## src/rtl/morse_pkg.sv

```systemverilog
// morse_pkg: shared constants, unit multipliers and FSM state type for the Morse encoder.
//   LETTER_W        letter code width
//   MORSE_MAX_SYMS  longest letter in symbols
//   DOT/DASH/SYM_GAP/LETTER_GAP/WORD_GAP  durations in Morse units
//   LETTER_MAX/WORD_SPACE                 code space boundaries
package morse_pkg;
   localparam int LETTER_W       = 5;
   localparam int MORSE_MAX_SYMS = 4;
   localparam int DOT            = 1;
   localparam int DASH           = 3;
   localparam int SYM_GAP        = 1;
   localparam int LETTER_GAP     = 3;
   localparam int WORD_GAP       = 7;
   localparam int LETTER_MAX     = 25;
   localparam int WORD_SPACE     = 26;
   typedef enum logic [1:0] {IDLE, MARK, SPACE, GAP} state_t;
endpackage

```

## src/rtl/morse_rom.sv

```systemverilog
// morse_rom: combinational letter -> Morse length and symbol pattern.
//   letter_i  letter code (0..25 valid, others give length 0)
//   len_o     number of symbols (1..4)
//   pat_o     symbols, first in bit 3, 1 = dash, 0 = dot
module morse_rom
   import morse_pkg::*;
(
   input  logic [LETTER_W-1:0] letter_i,
   output logic [2:0]          len_o,
   output logic [3:0]          pat_o
);
   logic [6:0] rom;
   always_comb begin
      case (letter_i)
         5'd0:    rom = {3'd2, 4'b0100};
         5'd1:    rom = {3'd4, 4'b1000};
         5'd2:    rom = {3'd4, 4'b1010};
         5'd3:    rom = {3'd3, 4'b1000};
         5'd4:    rom = {3'd1, 4'b0000};
         5'd5:    rom = {3'd4, 4'b0010};
         5'd6:    rom = {3'd3, 4'b1100};
         5'd7:    rom = {3'd4, 4'b0000};
         5'd8:    rom = {3'd2, 4'b0000};
         5'd9:    rom = {3'd4, 4'b0111};
         5'd10:   rom = {3'd3, 4'b1010};
         5'd11:   rom = {3'd4, 4'b0100};
         5'd12:   rom = {3'd2, 4'b1100};
         5'd13:   rom = {3'd2, 4'b1000};
         5'd14:   rom = {3'd3, 4'b1110};
         5'd15:   rom = {3'd4, 4'b0110};
         5'd16:   rom = {3'd4, 4'b1101};
         5'd17:   rom = {3'd3, 4'b0100};
         5'd18:   rom = {3'd3, 4'b0000};
         5'd19:   rom = {3'd1, 4'b1000};
         5'd20:   rom = {3'd3, 4'b0010};
         5'd21:   rom = {3'd4, 4'b0001};
         5'd22:   rom = {3'd3, 4'b0110};
         5'd23:   rom = {3'd4, 4'b1001};
         5'd24:   rom = {3'd4, 4'b1011};
         5'd25:   rom = {3'd4, 4'b1100};
         default: rom = 7'd0;
      endcase
   end
   assign len_o = rom[6:4];
   assign pat_o = rom[3:0];
endmodule

```

## src/rtl/morse_encoder.sv

```systemverilog
// morse_encoder: serialises a letter code into a unit-timed Morse key stream.
//   clk, rst_n        clock, asynchronous active-low reset
//   letter, in_valid  letter code offered over valid/ready
//   in_ready          letter can be accepted this cycle
//   out               registered key output, 1 = key down
//   busy              letter or gap in progress
//   done              pulse on the final cycle of the trailing gap
//   err               pulse the cycle after an invalid code is accepted
// Build option: MORSE_WORD_GAP_EN makes code 26 a 7-unit word-space token.
module morse_encoder
   import morse_pkg::*;
#(
   parameter int UNIT_CYCLES = 1,
   parameter int CNT_W       = $clog2(7*UNIT_CYCLES+1)
) (
   input  logic                clk,
   input  logic                rst_n,
   input  logic [LETTER_W-1:0] letter,
   input  logic                in_valid,
   output logic                in_ready,
   output logic                out,
   output logic                busy,
   output logic                done,
   output logic                err
);
   localparam logic [CNT_W-1:0] C_DOT  = CNT_W'(DOT*UNIT_CYCLES);
   localparam logic [CNT_W-1:0] C_DASH = CNT_W'(DASH*UNIT_CYCLES);
   localparam logic [CNT_W-1:0] C_SYM  = CNT_W'(SYM_GAP*UNIT_CYCLES);
   localparam logic [CNT_W-1:0] C_LGAP = CNT_W'(LETTER_GAP*UNIT_CYCLES);
   localparam logic [CNT_W-1:0] C_WGAP = CNT_W'(WORD_GAP*UNIT_CYCLES);
   state_t           state_q, state_d;
   logic [CNT_W-1:0] cnt_q, cnt_d;
   logic [1:0]       syms_q, syms_d;
   logic [3:0]       pat_q, pat_d;
   logic             out_q, busy_q, done_q, err_q, err_d;
   logic [2:0]       len;
   logic [3:0]       pat;
   logic             last, accept, is_letter, is_word;
   morse_rom u_rom (.letter_i(letter), .len_o(len), .pat_o(pat));
   assign last      = cnt_q == CNT_W'(1);
   assign in_ready  = (state_q == IDLE) || (state_q == GAP && last);
   assign accept    = in_valid && in_ready;
   assign is_letter = letter <= LETTER_W'(LETTER_MAX);
`ifdef MORSE_WORD_GAP_EN
   assign is_word   = letter == LETTER_W'(WORD_SPACE);
`else
   assign is_word   = 1'b0;
`endif
   // cnt_q holds cycles left in the current phase; a phase ends when it reads 1
   always_comb begin
      state_d = state_q;
      cnt_d   = state_q == IDLE ? cnt_q : cnt_q - CNT_W'(1);
      syms_d  = syms_q;
      pat_d   = pat_q;
      err_d   = 1'b0;
      if (accept) begin
         err_d   = !is_letter && !is_word;
         state_d = is_letter ? MARK : is_word ? GAP : IDLE;
         cnt_d   = is_letter ? (pat[3] ? C_DASH : C_DOT) : is_word ? C_WGAP : '0;
         syms_d  = 2'(len - 3'd1);
         pat_d   = {pat[2:0], 1'b0};
      end else if (last) begin
         case (state_q)
            MARK: begin
               state_d = syms_q != 2'd0 ? SPACE : GAP;
               cnt_d   = syms_q != 2'd0 ? C_SYM : C_LGAP;
            end
            SPACE: begin
               state_d = MARK;
               cnt_d   = pat_q[3] ? C_DASH : C_DOT;
               pat_d   = {pat_q[2:0], 1'b0};
               syms_d  = syms_q - 2'd1;
            end
            GAP:     state_d = IDLE;
            default: state_d = IDLE;
         endcase
      end
   end
   always_ff @(posedge clk or negedge rst_n) begin
      if (!rst_n) begin
         state_q <= IDLE;
         cnt_q   <= '0;
         syms_q  <= '0;
         pat_q   <= '0;
         out_q   <= 1'b0;
         busy_q  <= 1'b0;
         done_q  <= 1'b0;
         err_q   <= 1'b0;
      end else begin
         state_q <= state_d;
         cnt_q   <= cnt_d;
         syms_q  <= syms_d;
         pat_q   <= pat_d;
         out_q   <= state_d == MARK;
         busy_q  <= state_d != IDLE;
         done_q  <= state_d == GAP && cnt_d == CNT_W'(1);
         err_q   <= err_d;
      end
   end
   assign out  = out_q;
   assign busy = busy_q;
   assign done = done_q;
   assign err  = err_q;
endmodule

```

## config.mk

```make
export PLATFORM = asap7
export DESIGN_NAME = morse_encoder
export DESIGN_NICKNAME = d
export VERILOG_FILES = /design/src/rtl/morse_pkg.sv /design/src/rtl/morse_rom.sv /design/src/rtl/morse_encoder.sv
export SDC_FILE = /design/constraint.sdc
export NUM_CORES = 1
export LEC_CHECK = 0
export BUFFER_PORTS_ARGS = -buffer_cell BUFx2_ASAP7_75t_R
export CAP_MARGIN = 5
export CORE_AREA = 1 1 6.5 6.7
export CORNER = TC
export DETAILED_ROUTE_END_ITERATION = 6
export DIE_AREA = 0 0 7.5 7.7
export PLACE_DENSITY = 0.85
export SKIP_CTS_REPAIR_TIMING = 1
export SLEW_MARGIN = 10
export SYNTH_ARGS = -nofsm -noshare
export SYNTH_HDL_FRONTEND = slang
export SYNTH_HIERARCHICAL = 1
export SYNTH_MINIMUM_KEEP_SIZE = 0
export SYNTH_SLANG_ARGS = --single-unit
```

## constraint.sdc

```tcl
# times in ps, capacitances in fF
create_clock -name clk -period 610 [get_ports clk]
set_clock_uncertainty 10 [all_clocks]
set_input_delay 30.5 -clock clk [delete_from_list [all_inputs] [get_ports clk]]
set_output_delay 30.5 -clock clk [all_outputs]
set_load 5 [all_outputs]
```

After elaboration in Yosys (flattened, before gate mapping)
Memory sizes are Yosys's and may differ from the RTL's.
Index checks and enable logic that the tools add are counted.
{ "word_totals": {"wordCells": 51, "register_bits": 15, "in_bits": 8, "output_inout_bits": 5, "mem_count": 1, "rom_bits": 224} }
{ "classes": {"n_eq_ne": 7, "n_reduce_logical": 11, "muxes": 20, "add_sub_neg": 3, "order_cmp": 1} }
{ "mem_list": {"columns": ["name", "words", "width", "rd", "rd_ports_with_merged_regs", "wr", "line_no", "rtl"], "rows": [
  ["(name not given)", 32, 7, 1, 0, 0, "morse_rom.sv:14", "case (letter_i)"]
]} }
{ "op_table": {"columns": ["cell", "count"], "rows": [
  ["$mux 2", 9],
  ["$mux 4", 3],
  ["$mux 3", 3],
  ["$reduce_bool 2->1", 4],
  ["$eq 2x2->1 const B", 3],
  ["$eq 3x1->1 const B", 2],
  ["$pmux 3 s2", 1],
  ["$le 5x5->1 const B", 1],
  ["$eq 2x1->1 const B", 2],
  ["$pmux 2 s2", 1],
  ["$sub 2x1->2 const B", 2],
  ["$logic_and 1x1->1", 3],
  ["$mux 1", 3],
  ["$sub 3x1->3 const B", 1],
  ["$logic_not 2->1", 1],
  ["$reduce_and 2->1", 1],
  ["$logic_not 1->1", 1],
  ["$logic_or 1x1->1", 1]
]} }

Depth between registers and ports, before layout
Gate-level depths: netlist (run 1).
{ "depth": {"ltp_word": 7, "depth_mapped": 9, "depth_no_buf": 8} }

Hierarchy
Netlist (run 1), hierarchy kept.
{ "by_module_without_submodules": {"columns": ["mod", "cells_each", "n_inst", "area_per_inst_um2", "seq_area_each_um2"], "rows": [
  ["morse_encoder", 94, 1, 13.035, 5.307],
  ["morse_rom", 55, 1, 5.511, 0.000]
]} }

Worst setup path before layout (run 1)
No wires, ideal clock.
{ "synth_path": {"path_type": "flip-flop to flip-flop", "from": "register cnt_q[0]", "to": "register done_q, in the netlist done", "path_slack_ps": 337.7, "n_path_buf": 0, "setup_ps": 21.7, "path_stages_with_launch": 6, "required_time_ps": 578.3, "arrival_ps": 240.6, "path_cell_list": "DFFASRHQNx1 > INVx1 > AO31x2 > AND2x2 > AO21x1 > AND4x2"} }
{ "synth_between": {"elab_chain_cells": 7} }
{ "synth_rtl": {"columns": ["element", "line_no", "rtl"], "rows": [
  ["from (decl)", "morse_encoder.sv:32", "logic [CNT_W-1:0] cnt_q, cnt_d;"],
  ["from (signal assigned)", "morse_encoder.sv:91", "cnt_q <= cnt_d;"],
  ["$eq 3x1->1 *", "morse_encoder.sv:40", "assign last = cnt_q == CNT_W'(1);"],
  ["$logic_and 1x1->1 *", "morse_encoder.sv:41", "assign in_ready = (state_q == IDLE) || (state_q == GAP && last);"],
  ["$logic_or 1x1->1 *", "morse_encoder.sv:41", null],
  ["net in_ready", "morse_encoder.sv:20", "output logic in_ready,"],
  ["$logic_and 1x1->1 *", "morse_encoder.sv:42", "assign accept = in_valid && in_ready;"],
  ["$mux 3 or $mux 2 (tied branches)", "morse_encoder.sv:56", "if (accept) begin"],
  ["$eq 3x1->1 or $eq 2x2->1 (tied branches)", "morse_encoder.sv:96", "done_q <= state_d == GAP && cnt_d == CNT_W'(1);"],
  ["$logic_and 1x1->1 *", "morse_encoder.sv:96", null],
  ["to (signal assigned)", "morse_encoder.sv:87", "done_q <= 1'b0;"],
  ["to (signal assigned)", "morse_encoder.sv:96", null],
  ["to (decl)", "morse_encoder.sv:35", "logic out_q, busy_q, done_q, err_q, err_d;"]
]} }
Mark *: on every way through the listed nets, which the timed path passes. The rest lies on a longest branch.
A chain may end at the register's enable or synchronous reset.

Worst setup path in the final report (run 1)
{ "layout_path": {"from": "register state_q[1]", "to": "register syms_q[1]"} }
{ "layout_between": {"elab_chain_cells": 6} }
{ "layout_rtl": {"columns": ["element", "line_no", "rtl"], "rows": [
  ["from (decl)", "morse_encoder.sv:31", "state_t state_q, state_d;"],
  ["from (signal assigned)", "morse_encoder.sv:90", "state_q <= state_d;"],
  ["$eq 2x2->1", "morse_encoder.sv:41", null],
  ["$logic_and 1x1->1", "morse_encoder.sv:41", null],
  ["$logic_or 1x1->1", "morse_encoder.sv:41", null],
  ["$logic_and 1x1->1", "morse_encoder.sv:42", null],
  ["$reduce_bool 2->1 (no line)", null, null],
  ["$reduce_and 2->1 (no line)", null, null],
  ["to (signal assigned)", "morse_encoder.sv:92", "syms_q <= syms_d;"],
  ["to (decl)", "morse_encoder.sv:33", "logic [1:0] syms_q, syms_d;"]
]} }
Parallel ways exist; a longest one is shown, timed or not.

==> metrics.md, run 1 <==
| Metric | Value |
|---|---|
| Status | `finished, final reports clean` |
| Most Crowded Layer GR | `M2` |
| Crit end category | `flip-flop` |
| Final worst-path cycle share | `0.491` |
| Tot Pwr | `0.184 mW` |
| Tmin final | `300 ps` |
| Nets | `173` |
| Die Height | `7.70 µm` |
| Hold Crit Class | `input port to flip-flop` |
| Mapped Cells | `143` |
| Post-DRT Antenna Nets | `0` |
| DRT Wirelength | `308 µm` |
| Share of layout cells above drive strength 1 | `0.415` |
| Top Ports | `13` |
| Fillers | `169` |
| CTS tree | `done` |
| DP Worst Slack | `316 ps` |
| First-pass GRT wire length | `530 µm` |
| Required time at the worst-slack endpoint | `638 ps` |
| Avg Cell Area, Syn | `0.125 µm²` |
| IO buf count | `12` |
| Global Route M3 Usage | `0.142` |
| Grt M4 use | `0.0198` |
| Final Max Tran Viols | `0` |
| Die area | `57.8 µm²` |
| H-tree levels | `1` |
| Gr ovfl total | `0` |
| Slew @ Worst Pin | `103 ps` |
| Synth warn | `33` |
| M2 usage | `0.152` |
| FP Rows | `20` |
| P&R area growth vs syn | `10.7%` |
| Pint | `0.107 mW` |
| Relative slew margins | `0.678` |
| DRC Markers | `0` |
| Largest net degree at the start of global routing | `15` |
| Final Wtd Congestion | `0.492` |
| Die width | `7.50 µm` |
| CTS root buffer | `BUFx2` |
| Max VDD drop | `6.19 mV` |
| P per Cell Area | `9310 mW/mm²` |
| Setup ws final | `310 ps` |
| Placed cells | `198` |
| Psw | `0.0770 mW` |
| Part of the power in combinational logic | `0.572` |
| Leakage power | `13.4 nW` |
| RSZ-0062 raised after global routing | `false` |
| Critical Path Fanout Max | `12` |
| CTS clk-pin slew, worst paths | `26 ps` |
| Endpoints failing hold | `0` |
| Final HPWL from detailed placement | `239 µm` |
| Vias in the first global route | `1268` |
| Setup TNS Final | `0 ps` |
| Final core occ | `0.671` |
| Clock power frac | `0.106` |
| Peak Freq | `3340 MHz` |
| Tot GR Track Use | `0.0705` |
| Setup CP Type | `flip-flop to flip-flop` |
| # clock sinks | `14` |
| Vias per cell | `6.69` |
| Antenna Cells | `0` |
| Cts bufs inserted | `3` |
| Seq pwr share | `0.323` |
| Crit start category | `flip-flop` |
| Setup Viol. Count Final | `0` |
| Initial DRC Count | `19` |
| Initial DRT Pass Iterations | `2` |
| Max-cap viol count | `0` |
| Via count | `1365` |
| Synthesized area | `17.8 µm²` |
| Clock latency on the worst-skew pair | `43 ps` |
| Crit path DAT | `328 ps` |
| Initial Util | `0.606` |
| Maximum buffer depth of the clock tree | `2` |
| Sw Ratio | `0.418` |
| Final Non-Filler Cells | `204` |
| Core ar. | `29.5 µm²` |
| DR WL/cell | `1.51 µm` |
flip-flops by register name (all words and copies together), names as in the netlist:
register and cells:
done 1, cnt_q 3, state_q 2, busy 1
pat_q 3, syms_q 2, out 1, err 1
path summary, 6_finish.rpt:
path | start | cells past startpoint | slack (ps) | end
min in group asynchronous | rst_n | 3 | 6 | out
max reg2reg | state_q[1] | 5 | 310 | syms_q[1]
max | state_q[1] | 5 | 310 | syms_q[1]
min | in_valid | 2 | 4 | err
max in group asynchronous | rst_n | 3 | 564 | pat_q[3]
min reg2reg | pat_q[1] | 2 | 63 | pat_q[1]
metrics by stage:
| stage | cell area (µm²) | hold WS, ps |
|---|---|---|
| floorplan | 18.4 | -0.663 |
| global placement | 19.2 | 28.3 |
| detailed placement | 19.2 | 28.7 |
| CTS | 19.6 | -24.1 |
| global route | 19.8 | 2.14 |
| finish | 19.8 | 4.34 |
critical path, stage by stage (launching register included):
cell         delay [ps]
DFFASRHQNx1         103
INVx1                35
AND4x1               60
AND2x2               32
XNOR2x2              34
AO21x1               21
area by class of cell:
type | count | area (µm²) | share of cell area
clock buffer | 4 | 0.394 | 0.0199
inverter | 18 | 0.948 | 0.0480
multi-input combinational | 100 | 10.3 | 0.522
sequential | 14 | 5.31 | 0.269
tap | 40 | 1.17 | 0.0590
tie | 14 | 0.612 | 0.0310
timing repair buffer | 14 | 1.02 | 0.0517
routing by layer:
metal | wire [µm] | vias to the layer above
M6 | 0 | 0
M1 | - | 524
M4 | 39 | 10
M2 | 103 | 715
M7 | 0 | -
M3 | 154 | 116
M5 | 9 | 0
power by group through the flow:
| stage | Clock (mW) | Combinational [mW] | Sequential, mW |
|---|---|---|---|
| 3_3_place_gp | 0 | 0.103 | 0.0599 |
| 5_1_grt | 0.0206 | 0.110 | 0.0605 |
| 6_report | 0.0194 | 0.105 | 0.0594 |
| 3_5_place_dp | 0 | 0.105 | 0.0602 |
| 4_1_cts | 0.0197 | 0.105 | 0.0593 |
| 2_1_floorplan | 0 | 0.107 | 0.0544 |
cell usage in the layout (no fill, tap or decap), types with 4 or more instances in the layout:
cell type    instances
OR3x1               10
BUFx2               17
INVx1               13
OA211x2              9
TIEHIx1             14
AND2x2              11
AND3x1               7
XNOR2x2              4
OAI21x1              5
NOR2x1               4
AO21x1              14
NAND2x1              7
DFFASRHQNx1         14
OA21x2              11
Power figures use the tool's default switching activity.
==> inputs of run 2 (changes only) <==
--- a/config.mk
+++ b/config.mk
@@ -7,11 +7,11 @@
 export LEC_CHECK = 0
 export BUFFER_PORTS_ARGS = -buffer_cell BUFx2_ASAP7_75t_R
 export CAP_MARGIN = 5
-export CORE_AREA = 1 1 6.5 6.7
+export CORE_AREA = 1 1 6.8 7
 export CORNER = TC
 export DETAILED_ROUTE_END_ITERATION = 6
-export DIE_AREA = 0 0 7.5 7.7
-export PLACE_DENSITY = 0.85
+export DIE_AREA = 0 0 7.8 8
+export PLACE_DENSITY = 0.78
 export SKIP_CTS_REPAIR_TIMING = 1
 export SLEW_MARGIN = 10
 export SYNTH_ARGS = -nofsm -noshare
==> constraint.sdc (replaced) <==
# times in ps, capacitances in fF
create_clock -name clk -period 280 [get_ports clk]
set_clock_uncertainty 10 [all_clocks]
set_input_delay 14 -clock clk [delete_from_list [all_inputs] [get_ports clk]]
set_output_delay 14 -clock clk [all_outputs]
set_load 5 [all_outputs]
==> run 2 against run 1 <==
  * Wire length is 8.4% higher
  * Clock power is 47% higher
  * Maximum frequency up 13%
  * Power up 120%
  * Sequential cell count did not move
  * Sequential power rose by 100%
  * Critical path depth unchanged
  * Clock-buffer cell count is 1 lower
  * Final cell count is 4.4% higher
  * Combinational power up 140%
  * Non-clock buffer count is 8 higher
  * Global-route usage down 0.57 points
==> metrics.md, run 2 (synthesis results as in run 1) <==
| Metric | Value |
|---|---|
| Status | `finished, final reports clean` |
| Tot GR Track Use | `0.0648` |
| Gr ovfl total | `0` |
| DR WL M3 | `171 µm` |
| Die width | `7.80 µm` |
| Count of buffer and inverter cells on the critical path | `1` |
| Post-DRT Antenna Nets | `0` |
| Core ar. | `32.5 µm²` |
| Slew @ Worst Pin | `63.7 ps` |
| CTS tree | `done` |
| Largest net degree at the start of global routing | `15` |
| Delay-heaviest family, CP | `simple AND/OR/NAND/NOR gates` |
| CTS clk-pin slew, worst paths | `24 ps` |
| Max-cap viol count | `0` |
| Biggest regs | `cnt_q: 3 flops, pat_q: 3 flops` |
| CP peak stage delay | `82 ps` |
| Vias per cell | `6.45` |
| Leakage power | `14.1 nW` |
| Crit path DAT | `293 ps` |
| Maximum buffer depth of the clock tree | `2` |
| Vias in the first global route | `1244` |
| DR WL/cell | `1.57 µm` |
| Commonest non-fill, non-tap cell in the layout | `BUFx2` |
| DP Worst Slack | `17.6 ps` |
| M4 Wirelength | `31 µm` |
| Die Height | `8 µm` |
| H-tree levels | `1` |
| Final HPWL from detailed placement | `255 µm` |
| Reg-to-reg slack, setup | `14 ps` |
| RSZ-0062 raised after global routing | `false` |
| Final worst-path cycle share | `0.950` |
| Setup TNS Final | `0 ps` |
| Worst path depth | `5` |
| IO buf count | `12` |
| Relative slew margins | `0.801` |
| Final Wtd Congestion | `0.475` |
| Nets | `181` |
| P per Cell Area | `19900 mW/mm²` |
| Hold Crit Class | `input port to flip-flop` |
| Setup ws final | `14.1 ps` |
| Crit path cell chain | `INVx1 -> AND4x1 -> AND2x2 -> XNOR2x2 -> AO21x1` |
| Crit end category | `flip-flop` |
| Commonest cells after routing, fill and taps aside | `BUFx2, AO21x1, DFFASRHQNx1, TIEHIx1, INVx1` |
| Hold Path Stages | `3` |
| Share of layout cells above drive strength 1 | `0.439` |
| Via count | `1374` |
| Endpoints failing hold | `0` |
| DRC Markers | `0` |
| Top Ports | `13` |
| # clock sinks | `14` |
| Required time at the worst-slack endpoint | `307 ps` |
| Setup Viol. Count Final | `0` |
| R2R cell count | `5` |
| P&R area growth vs syn | `13.8%` |
| Final Max Tran Viols | `0` |
| Die area | `62.4 µm²` |
| Initial Util | `0.550` |
| Max VDD drop | `10.1 mV` |
| DRT Wirelength | `334 µm` |
| FP Rows | `21` |
| Slowest CP cell | `DFFASRHQNx1` |
| Setup CP Type | `flip-flop to flip-flop` |
| Initial DRT Pass Iterations | `2` |
| Critical Path Fanout Max | `7` |
| WHS | `7.65 ps` |
| Cts bufs inserted | `3` |
| Clock latency on the worst-skew pair | `41 ps` |
| CTS root buffer | `BUFx2` |
| Peak Freq | `3760 MHz` |
| Tot Pwr | `0.404 mW` |
| Antenna Cells | `0` |
| Initial DRC Count | `33` |
| First-pass GRT wire length | `540 µm` |
| Crit start category | `flip-flop` |
| Final core occ | `0.626` |
| Routed length on M2 | `121 µm` |
| Tmin final | `266 ps` |
run 2: cell count changes in the layout (fill, tap and decap cells not counted):
cell   before  now
BUFx3       0    6
BUFx2      17   19
BUFx8       1    0
run 2: per-layer routing:
metal  vias to the layer above  share of wire  global-route usage
M3                          93           0.51               0.125
M1                         539              -                   -
M2                         732           0.36               0.152
M7                           -              0                   0
M5                           0          0.030              0.0232
M4                          10          0.093              0.0190
M6                           0              0                   0
run 2: cell type report:
| class | count | area, µm² |
|---|---|---|
| Clock buffer | 3 | 0.219 |
| Fill cell | 180 | 12.1 |
| Inverter | 18 | 0.948 |
| Multi-Input combinational cell | 100 | 10.3 |
| Sequential cell | 14 | 5.31 |
| Tap cell | 42 | 1.22 |
| Tie cell | 14 | 0.612 |
| Timing Repair Buffer | 22 | 1.69 |
run 2: where the power goes:
part | switching (mW) | total (mW) | internal (mW)
registers | 0.0243 | 0.120 | 0.0954
logic | 0.130 | 0.256 | 0.125
clock network | 0.0174 | 0.0285 | 0.0111
run 2: worst min-delay path, cell delays in order:
cell	delay, ps
BUFx2	15
BUFx2	26
AND3x1	20
run 2: metrics by stage:
step / cell area [µm²] / std cells
after floorplan: 18.4 / 156
after global placement: 19.8 / 206
after detailed placement: 19.8 / 206
after CTS: 20.0 / 209
after global routing: 20.3 / 213
final: 20.3 / 213
run 2: worst paths after layout:
| path | endpoint | start |
|---|---|---|
| max in group asynchronous | cnt_q[1] | rst_n |
| setup / recovery | syms_q[1] | state_q[1] |
| hold reg to reg | pat_q[1] | pat_q[1] |
| setup reg to reg | syms_q[1] | state_q[1] |
| min in group asynchronous | busy | rst_n |
| hold / removal | err | in_valid |
